$ cat src/rtl/seven_seg_scan_driver_pkg.sv
// Shared constants for the 4-digit seven-segment scan driver: blanking codes,
// active-low glyph table (g..a) and digit index type.
package seven_seg_scan_driver_pkg;

   localparam int IDX_W = 2;
   typedef logic [IDX_W-1:0] digit_idx_t;

   localparam logic [7:0] SEG_BLANK  = 8'hFF;
   localparam logic [7:0] SEG_DASH   = 8'hBF;
   localparam logic [3:0] ANODE_OFF  = 4'b1111;
   localparam logic [6:0] SEG7_BLANK = SEG_BLANK[6:0];
   localparam logic [6:0] SEG7_DASH  = SEG_DASH[6:0];

   // Active-low g..a patterns, entry n is decimal digit n
   localparam logic [9:0][6:0] DIGIT_SEG = {
      7'h10, 7'h00, 7'h78, 7'h02, 7'h12,
      7'h19, 7'h30, 7'h24, 7'h79, 7'h40
   };

   // Index 0 is the leftmost digit, driven by anode[3]
   function automatic logic [3:0] anode_for(input digit_idx_t idx);
      return ~(4'b1000 >> idx);
   endfunction

endpackage

$ cat src/rtl/seven_seg_scan_driver_lut.sv
// BCD nibble to active-low seven-segment pattern (g..a); A-E blank, F is a dash.
module bcd_to_seg_lut
   import seven_seg_scan_driver_pkg::*;
(
   input  logic [3:0] bcd,
   output logic [6:0] seg_n
);

   always_comb begin
      seg_n = SEG7_BLANK;
      if (bcd <= 4'd9) begin
         seg_n = DIGIT_SEG[bcd];
      end else if (bcd == 4'hF) begin
         seg_n = SEG7_DASH;
      end
   end

endmodule

$ cat src/rtl/seven_seg_scan_driver.sv
// Four-digit multiplexed display driver: refresh scan with one blank cycle per
// digit change, per-frame snapshot of the inputs, and blink of the edit digit.
module seven_seg_scan_driver
   import seven_seg_scan_driver_pkg::*;
#(
   parameter int REFRESH_DIV = 100000,
   parameter int BLINK_DIV   = 250
) (
   input  logic        clk,
   input  logic        reset,
   input  logic [15:0] num,
   input  logic [3:0]  sel,
   input  logic        blink_en,
   input  logic [3:0]  dp_mask,
   output logic [7:0]  seg,
   output logic [3:0]  anode,
   output logic        frame_tick
);

   localparam int PRE_W = (REFRESH_DIV > 1) ? $clog2(REFRESH_DIV) : 1;
   localparam int BLK_W = (BLINK_DIV > 1) ? $clog2(BLINK_DIV) : 1;
   localparam logic [PRE_W-1:0] PRE_LAST = PRE_W'(REFRESH_DIV - 1);
   localparam logic [BLK_W-1:0] BLK_LAST = BLK_W'(BLINK_DIV - 1);

   logic [PRE_W-1:0] pre_cnt;
   logic             tick;
   logic             blank_slot;
   logic             frame_wrap;
   digit_idx_t       idx;
   logic [BLK_W-1:0] blink_cnt;
   logic             blink_phase;
   logic [15:0]      num_snap;
   logic [3:0]       sel_snap;
   logic [3:0]       dp_snap;

   assign tick       = (pre_cnt == PRE_LAST);
   assign frame_wrap = tick && (idx == digit_idx_t'(3));
   // The cycle that registers the digit change is driven dark to stop ghosting
   assign blank_slot = tick;

   always_ff @(posedge clk) begin
      if (reset) begin
         pre_cnt <= '0;
         idx     <= '0;
      end else if (tick) begin
         pre_cnt <= '0;
         idx     <= idx + digit_idx_t'(1);
      end else begin
         pre_cnt <= pre_cnt + PRE_W'(1);
      end
   end

   always_ff @(posedge clk) begin
      if (reset) begin
         blink_cnt   <= '0;
         blink_phase <= 1'b0;
      end else if (tick) begin
         if (blink_cnt == BLK_LAST) begin
            blink_cnt   <= '0;
            blink_phase <= ~blink_phase;
         end else begin
            blink_cnt <= blink_cnt + BLK_W'(1);
         end
      end
   end

   // Frame registers change only at the 3->0 wrap, so a frame never mixes two values
   always_ff @(posedge clk) begin
      if (reset) begin
         num_snap <= '0;
         sel_snap <= '0;
         dp_snap  <= '0;
      end else if (frame_wrap) begin
         num_snap <= num;
         sel_snap <= sel;
         dp_snap  <= dp_mask;
      end
   end

   // ---- p0: digit select, decode, blink/blank masking ----
   digit_idx_t bit_pos;
   logic [3:0] nibble_p0;
   logic [6:0] glyph_p0;
   logic       hide_p0;
   logic [7:0] seg_p0;
   logic [3:0] anode_p0;

   // sel/dp_mask/num all number their digits from the left at the top bit
   assign bit_pos   = digit_idx_t'(3) - idx;
   assign nibble_p0 = num_snap[{bit_pos, 2'b00} +: 4];
   assign hide_p0   = blink_en & sel_snap[bit_pos] & blink_phase;

   bcd_to_seg_lut u_lut (
      .bcd   (nibble_p0),
      .seg_n (glyph_p0)
   );

   always_comb begin
      seg_p0   = SEG_BLANK;
      anode_p0 = ANODE_OFF;
      if (!blank_slot && !hide_p0) begin
         seg_p0   = {~dp_snap[bit_pos], glyph_p0};
         anode_p0 = anode_for(idx);
      end
   end

   // ---- p1: registered pin drive ----
   always_ff @(posedge clk) begin
      if (reset) begin
         seg        <= SEG_BLANK;
         anode      <= ANODE_OFF;
         frame_tick <= 1'b0;
      end else begin
         seg        <= seg_p0;
         anode      <= anode_p0;
         frame_tick <= frame_wrap;
      end
   end

endmodule

$ cat config.mk
export PLATFORM = asap7
export DESIGN_NAME = seven_seg_scan_driver
export DESIGN_NICKNAME = d
export VERILOG_FILES = /design/src/rtl/seven_seg_scan_driver_pkg.sv /design/src/rtl/seven_seg_scan_driver_lut.sv /design/src/rtl/seven_seg_scan_driver.sv
export SDC_FILE = /design/constraint.sdc
export NUM_CORES = 1
export LEC_CHECK = 0
export ABC_CLOCK_PERIOD_IN_PS = 600
export BUFFER_PORTS_ARGS = -buffer_cell BUFx2_ASAP7_75t_R
export CORE_UTILIZATION = 55
export CORNER = BC
export CTS_BUF_LIST = BUFx8_ASAP7_75t_R
export CTS_CLUSTER_DIAMETER = 30
export DETAILED_ROUTE_END_ITERATION = 8
export PLACE_DENSITY = 0.77
export SYNTH_ARGS = -nofsm -noshare
export SYNTH_HDL_FRONTEND = slang
export SYNTH_SLANG_ARGS = --single-unit
export TNS_END_PERCENT = 10
$ cat constraint.sdc
# times in ps, capacitances in fF
create_clock -name clk -period 600 [get_ports clk]
set_input_delay 120 -clock clk [delete_from_list [all_inputs] [get_ports clk]]
set_output_delay 120 -clock clk [all_outputs]
set_load 10 [all_outputs]
==> results.toml, run 1 <==
[synth]
synth_nets = 350
syn_area_per_cell_um2 = 0.1389
synth-seq-cells = 65
ys_seq_area_share_pct = 42.24
ys_warn_count = 1
syn_inst = 323
ys_types = 35
synth_area_um2 = 44.88

[setup_path]
regToRegSetupSlack_ps = 321
arrival_ps = 310
reg2reg_depth = 5
crit_path_start_kind = "flop"
slowest_stage = "DFFHQNx1"
r2r_start = "idx[0]"
slowest_delay_ps = 85
cp_num_buf_inv = 1
path_cells = "INVx1, AO211x2, NAND2x1, AO211x2, AO211x2"
crit_path_frequent_cell = "AO211x2"
crit_required_ps = 631
end_kind = "flop"
crit_type = "reg -> reg"
critical_path.top_delay_family = "flip-flops"
r2r_end = "seg[3]"
path_max_fanout = 22

[floorplan]
die-area_um2 = 121.7
rows = 33
floorplan.initialDensity_pct = 56.19
core_area_um2 = 79.87
die_w_um = 11.03
die_h_um = 11.03
ios = 40

[cts]
postCtsSetupBuffers = 0
post_cts_resized = 0
htreeDepth = 3
cts-buffers-inserted = 9
clockBufferDepth = 2
clkLatencyLatePin_ps = 41
cts_tree = "built"
cts_hold_buf = 0
clockRootBuffer = "BUFx8"
cts.sinks = 65
clk_pin_slew_ps = 11

[cells_and_area]
syn_to_final_growth_pct = 13.42
regArea_um2 = 18.95
antenna_cells = 0
stdcell_count = 431
nFillCells = 411
fin_nets = 388
multiInputGateArea_um2 = 22.77
drive_gt1_share_pct = 34.25

[worst_hold_path]
worstHoldPathCells = 2
min-delay-start = "sel_snap[2]"
min_to = "sel_snap[2]"
hold_path_class = "reg -> reg"

[global_route]
grtUsageTotal_pct = 7.138
grt_start_max_net_pins = 26
grt_pass1_vias = 2599
gr-total-overflow = 0
grt_pass1_wl_mm = 1.143

[timing]
grt_setup_unrepaired = "no"
max_freq_mhz = 3581
tns_ps = 0
slew_viol_final = 0
setup-violations-final = 0
worst-slew-pin-transition_ps = 122.2
slew_headroom_pct = 61.81
clock_skew_ps = 3.140
period_needed_ps = 279.2
finalHoldViolations = 0
timing.final.crit_share_pct = 46.54

[power]
powerDensity_nw_per_um2 = 6521
power_leakage_nw = 31.10
peakVddDrop_v = 0.001874

[routing]
vias_per_cell = 6.459
wl_m3_um = 287
drcViolationCount = 0
routed_wl_um = 672
firstDrtPassIters = 4
ant_nets = 0
wl_per_cell_um = 1.559
vias = 2784
routed-wl-m4_um = 71
first_iter_violations = 83
m2_length_um = 288

[placed_design]
port_buffers = 39
dp_hpwl_um = 493.5
place.gp.congestion = 0.5752
dp_cells = 416

[flow_run]
maxCapViolCount = 0

[status]
status = "complete, no violations"
==> cell usage after synthesis <==
master	instances	share of area, %
OR3x1	18	3.5
INVx1	47	4.6
BUFx2	9	1.5
OAI21x1	6	1.6
NOR2x2	1	0.32
AOI21x1	2	0.52
AO222x2	1	0.39
AO21x1	7	1.4
INVx2	1	0.13
AO22x2	1	0.32
BUFx6f	2	0.65
OR4x2	2	0.52
AO22x1	24	7.0
AND3x1	16	3.1
BUFx3	1	0.19
XOR2x2	4	1.4
DFFHQNx1	65	42
AO211x2	10	5.2
AOI22x1	1	0.32
OA21x2	5	1.1
AND4x1	2	0.45
OR2x4	1	0.26
NOR3x1	2	0.71
AND3x4	1	0.45
NAND2x1	19	3.7
OR2x2	7	1.4
NOR2x1	11	2.1
OR4x1	6	1.4
AND2x2	22	4.3
OR5x1	3	0.78
OA211x2	5	1.3
XNOR2x2	10	3.6
AOI211x1	6	2.3
OR3x2	1	0.23
AND5x1	4	1.0
==> placed cells by master, fill, tap and decap left out, types with 10 or more instances in the layout <==
master,n
DFFHQNx1,65
INVx1,48
BUFx2,39
AO22x1,24
AND2x2,22
NAND2x1,19
OR3x1,18
AND3x1,16
BUFx8,12
NOR2x1,11
AO211x2,10
XNOR2x2,10
==> flip-flops by register name (all words and copies together), names as in the netlist <==
signal,flops
idx,2
blink_phase,1
seg,8
pre_cnt,17
blink_cnt,8
frame_tick,1
anode,4
num_snap,16
dp_snap,4
sel_snap,4
==> how the worst max path moves through the flow <==
stage	startpoint	to	slack (ps)	cells past startpoint
6_report	idx[0]	seg[3]	321	5
5_1_grt	idx[0]	seg[3]	314	5
4_1_cts	idx[0]	seg[3]	326	5
3_5_place_dp	idx[0]	seg[3]	323	5
3_3_place_gp	idx[0]	seg[3]	328	5
2_1_floorplan	reset	sel_snap[2]	365	5
==> area by class of cell <==
type | instances | area share, %
multi-input combinational | 198 | 44.74
sequential | 65 | 37.24
timing repair buffer | 39 | 5.586
inverter | 48 | 4.154
clock buffer | 12 | 4.125
tap | 66 | 3.781
clock inverter | 3 | 0.3724
==> per-stage QoR <==
stage | total power [mW] | hold WS [ps] | instance area, um2 | utilization (%) | setup slack, ps
after floorplan | 0.1799 | 43.68 | 44.88 | - | 364.8
after global placement | 0.1848 | 44.88 | 48.61 | 60.86 | 327.8
after detailed placement | 0.1848 | 45.36 | 48.61 | 60.86 | 323.0
after CTS | 0.3334 | 45.82 | 50.90 | 63.73 | 325.9
after global routing | 0.3392 | 46.39 | 50.90 | 63.73 | 313.7
final | 0.3319 | 45.65 | 50.90 | 63.73 | 320.8
==> where the power goes <==
group / leakage [nW] / switching [mW] / internal, mW
clock: 1.94 / 0.0604 / 0.0917
combinational: 18.8 / 0.00794 / 0.00613
sequential: 10.4 / 0.00114 / 0.165
total: 31.1 / 0.0695 / 0.262
==> worst min-delay path: cells and delay by family, from the launching register on <==
kind	cells	cell delay [ps]
flops	1	34
compound gates	1	15
buf+inv	1	7
==> per-layer routing <==
layer,track usage [%],share of wire [%],vias to the layer above
M3,11.93,43,150
M6,0,0,0
M2,17.24,43,1425
M5,3.072,3.6,0
M1,-,-,1184
M4,3.121,11,25
M7,0,0,-
==> cell families after synthesis <==
family                 synth area share, %
XOR/XNOR                             5.003
buffers and inverters                7.018
flip-flops                           42.24
AO/OA/AOI/OAI                        21.47
AND/OR/NAND/NOR                      24.27
No activity file was read; power rests on OpenSTA's default activity.
==> run 2, diff against run 1 <==
ABC_CLOCK_PERIOD_IN_PS = 270   (was 600)
clock period = 270 ps   (was 600 ps; I/O delays follow)
==> run 2 against run 1 <==
Power rose by 110%. Clock skew about the same. Non-clock buffer count increased by 3. Combinational power grew 120%. Global-route usage about the same. Count of clock-buffer cells in the layout shrank 2. Cell count is 0.70% higher. Utilization unchanged. Critical path type unchanged. Critical endpoint is now pre_cnt[16].
==> results.toml, run 2 (synthesized netlist as in run 1, its figures left out) <==
[power]
p_sw_share_pct = 21.48
p_sw_uw = 150.9
internal_power_uw = 551.6
powerDensity_nw_per_um2 = 13800
p_seq_share_pct = 52.4
combPwrFrac_pct = 4.5
p_clk_share_pct = 43.1
power_leakage_nw = 31.30
peakVddDrop_v = 0.003957

[cts]
post_cts_resized = 0
cts_tree = "built"
clockRootBuffer = "BUFx8"
clkLatencyLatePin_ps = 41
cts-buffers-inserted = 9
clk_pin_slew_ps = 11
cts_hold_buf = 0
postCtsSetupBuffers = 0
cts.sinks = 65
htreeDepth = 3
clockBufferDepth = 2

[timing]
timing.final.crit_share_pct = 79.86
clock_skew_ps = 3.135
slew_headroom_pct = 68.60
tns_ps = 0
grt_setup_unrepaired = "no"
max_freq_mhz = 4638
worst-slew-pin-transition_ps = 100.5
period_needed_ps = 215.6
slew_viol_final = 0
final.setup.worst_slack_ps = 54.38
finalHoldViolations = 0
setup-violations-final = 0
hold_slack_ps = 25.67

[cells_and_area]
syn_to_final_growth_pct = 13.42
antenna_cells = 0
max_flop_register = "pre_cnt"
top_regs = "pre_cnt (17), num_snap (16)"
largest_reg_flops = 17
final_common_cell = "DFFHQNx1"
drive_gt1_share_pct = 34.78
fin_nets = 391
final_cell_mix = "DFFHQNx1 (65), INVx1 (48), BUFx2 (39)"
stdcell_count = 434

[setup_path]
crit_type = "reg -> reg"
regToRegSetupSlack_ps = 54
crit_path_start_kind = "flop"
startpoint = "pre_cnt[0]"
end_kind = "flop"
r2r_start = "pre_cnt[0]"
r2r_end = "pre_cnt[16]"
arrival_ps = 249
reg2reg_depth = 6
path_max_fanout = 8
crit_path_end = "pre_cnt[16]"
crit_required_ps = 304

[floorplan]
core_area_um2 = 79.87
floorplan.initialDensity_pct = 56.19
ios = 40
die_h_um = 11.03
die_w_um = 11.03
die-area_um2 = 121.7
rows = 33

[placed_design]
dp_hpwl_um = 499.6
preCtsSetupSlack_ps = 49.17
place.gp.congestion = 0.5762
dp_cells = 419
port_buffers = 39

[routing]
firstDrtPassIters = 3
routed_wl_um = 672
ant_nets = 0
vias_per_cell = 6.431
wl_per_cell_um = 1.548
first_iter_violations = 57
vias = 2791
drcViolationCount = 0

[worst_hold_path]
hold_path_class = "in -> reg"
worstHoldPathCells = 2

[global_route]
grt_pass1_wl_mm = 1.142
grt_start_max_net_pins = 26
grt_pass1_vias = 2707
gr-total-overflow = 0
grtUsageTotal_pct = 7.154

[flow_run]
maxCapViolCount = 0

[status]
status = "complete, no violations"
[run 2: critical path, cell delays in order (launching register included)]
cell,delay (ps)
DFFHQNx1,48
OR5x1,36
BUFx3,21
OR3x1,34
OR4x1,31
XOR2x2,25
AND2x2,14
[run 2: worst min path at each step]
stage | endpoint | startpoint | slack (ps)
finish | num_snap[2] | num[2] | 26
global route | sel_snap[0] | sel[0] | 25
CTS | num_snap[2] | num[2] | 26
detailed placement | sel_snap[0] | sel_snap[0] | 45
global placement | sel_snap[2] | sel_snap[2] | 45
floorplan | num_snap[3] | num_snap[3] | 44
[run 2: area by class of cell]
type | instances | area, um2
multi-input combinational | 198 | 22.77
timing repair buffer | 42 | 3.106
tap | 66 | 1.925
clock buffer | 10 | 1.750
fill | 427 | 28.97
sequential | 65 | 18.95
clock inverter | 5 | 0.2770
inverter | 48 | 2.114
[run 2: per-stage QoR]
step                      instance area (um2)  total power, mW  util (%)
after floorplan                         44.88           0.3997         -
after global placement                  48.87           0.4105     61.19
after detailed placement                48.87           0.4109     61.19
after CTS                               50.90           0.7055     63.73
after global routing                    50.90           0.7185     63.73
final                                   50.90           0.7025     63.73
[run 2: routing by layer]
layer	routed length, um	part of all wire, %	track usage (%)	vias to the layer above
M1	-	-	-	1190
M2	290	43	16.33	1462
M3	296	44	12.98	109
M4	60	8.9	2.989	30
M5	25	3.7	2.969	0
M6	0	0	0	0
M7	0	0	0	-
[run 2: power by group through the flow]
stage          Sequential (mW)  Clock [mW]  Combinational [mW]
2_1_floorplan            0.379           0              0.0208
3_3_place_gp             0.379           0              0.0315
3_5_place_dp             0.379           0              0.0318
4_1_cts                  0.369       0.305              0.0318
5_1_grt                  0.368       0.317              0.0329
6_report                 0.368       0.303              0.0315
==> run 3, diff against run 2 <==
ABC_CLOCK_PERIOD_IN_PS = 170   (was 270)
CORE_UTILIZATION = 54   (was 55)
PLACE_DENSITY = 0.79   (was 0.77)
clock period = 170 ps   (was 270 ps; I/O delays follow)
==> run 3 against run 2 <==
The flow now finishes with violations (setup timing). Global-route usage up 0.96 points. Via count up 11%. Register-to-register slack worse by 86 ps. First-iteration DRC count down 47%. Clock skew down 0.85 ps. Clock power up 59%. Sequential share of layout area down 3.6 points. Worst hold slack worse by 20 ps. Non-clock buffer count up 51. Combinational power up 93%. Sequential cell count unchanged. Count of clock-buffer cells in the layout down 1.
==> results.toml, run 3 (synthesized netlist as in run 1, its figures left out) <==
[status]
status = "finished, violations left"
violations = "setup timing"

[cts]
clk_pin_slew_ps = 12
htreeDepth = 3
clkLatencyLatePin_ps = 40
cts_tree = "built"
cts.sinks = 65
clockBufferDepth = 2
cts-buffers-inserted = 9
clockRootBuffer = "BUFx8"

[cells_and_area]
largest_reg_flops = 17
final_cell_mix = "DFFHQNx1 (64), INVx1 (49), BUFx3 (45)"
final_common_cell = "DFFHQNx1"
fin_nets = 442
nFillCells = 400
regArea_um2 = 18.97
multiInputGateArea_um2 = 23.30
antenna_cells = 0
syn_to_final_growth_pct = 25.80
top_regs = "pre_cnt (17), num_snap (16)"
drive_gt1_share_pct = 44.52
design_area_um2 = 56.45
max_flop_register = "pre_cnt"

[routing]
firstDrtPassIters = 2
vias = 3097
wl_per_cell_um = 1.578
wl_m3_um = 360
first_iter_violations = 30
routed.top_layer = "M5"
drcViolationCount = 0
m2_length_um = 314
ant_nets = 0
vias_per_cell = 6.372
routed_wl_um = 767
routed-wl-m4_um = 67

[floorplan]
die_w_um = 11.12
core_area_um2 = 80.83
die_h_um = 11.12
ios = 40
die-area_um2 = 123.6
rows = 33
floorplan.initialDensity_pct = 55.52

[timing]
tns_ps = -859.6
timing.final.crit_share_pct = 118.4
clock_skew_ps = 2.289
period_needed_ps = 201.2
hold_slack_ps = 5.664
final.setup.worst_slack_ps = -31.20
worst-slew-pin-transition_ps = 41.24
grt_setup_unrepaired = "yes"
slew_headroom_pct = 87.11
slew_viol_final = 0
finalHoldViolations = 0
setup-violations-final = 59
max_freq_mhz = 4970

[placed_design]
place.gp.congestion = 0.5569
dpl_cell_area_um2 = 53.13
port_buffers = 39
dp_hpwl_um = 572.9
preCtsSetupSlack_ps = -35.39

[setup_path]
reg2reg_depth = 6
startpoint = "pre_cnt[4]"
crit_path_start_kind = "flop"
r2r_start = "pre_cnt[4]"
end_kind = "flop"
arrival_ps = 239
crit_required_ps = 208
crit_type = "reg -> reg"
path_max_fanout = 4

[power]
powerDensity_nw_per_um2 = 19940
power_leakage_nw = 40.16
peakVddDrop_v = 0.006681

[global_route]
grt_pass1_wl_mm = 1.309
gr-total-overflow = 0
grt_start_max_net_pins = 26
grt_pass1_vias = 2978
grtUsageTotal_pct = 8.114

[worst_hold_path]
hold_path_class = "in -> reg"
min-delay-start = "dp_mask[0]"
worstHoldPathCells = 2

[flow_run]
maxCapViolCount = 0
[run 3: timing repair]
action | in CTS | in global routing
cloned | 0 | 0
pin swaps | 11 | 15
endpoints found under the hold margin | 0 | 0
hold buffers | 0 | 0
endpoints found under the setup margin | 62 | 61
resized for setup | 6 | 7
setup buffers | 5 | 2
[run 3: layer usage]
layer  vias to the layer above  GRT usage (%)
M7                           -              0
M6                           0              0
M5                           0          3.087
M4                          23          2.743
M3                         150          15.83
M2                        1631          17.97
M1                        1293              -
[run 3: path summary, 6_finish.rpt]
check | endpoint | slack [ps]
worst max-delay path | blink_cnt[4] | -31
worst min-delay path | dp_snap[0] | 6
worst max register to register | blink_cnt[4] | -31
worst min register to register | sel_snap[2] | 45
[run 3: power breakdown]
| part | internal [mW] | switching (mW) | leakage (nW) |
|---|---|---|---|
| Combinational | 0.0286 | 0.0320 | 28.0 |
| Sequential | 0.581 | 0.00225 | 10.5 |
| Clock | 0.256 | 0.226 | 1.66 |
[run 3: critical path: stages (launching register included)]
cell	delay, ps
DFFHQNx1	38
OR5x1	37
OR4x2	36
OR5x1	38
BUFx3	17
OA21x2	16
OA21x2	16
[run 3: through the flow]
| step | std cells | power (mW) | utilization (%) |
|---|---|---|---|
| after detailed placement | 463 | 0.6599 | 65.73 |
| after global placement | 463 | 0.6593 | 65.73 |
| after CTS | 484 | 1.127 | 69.21 |
| final | 486 | 1.126 | 69.84 |
| after floorplan | 323 | 0.6348 | - |
| after global routing | 486 | 1.148 | 69.84 |
[run 3: layout make-up]
class / count / area share [%]
clock inverter: 7 / 0.8264
sequential: 65 / 33.60
timing repair buffer: 93 / 14.33
multi-input combinational: 198 / 41.27
inverter: 48 / 3.771
tap: 66 / 3.409
clock buffer: 9 / 2.789
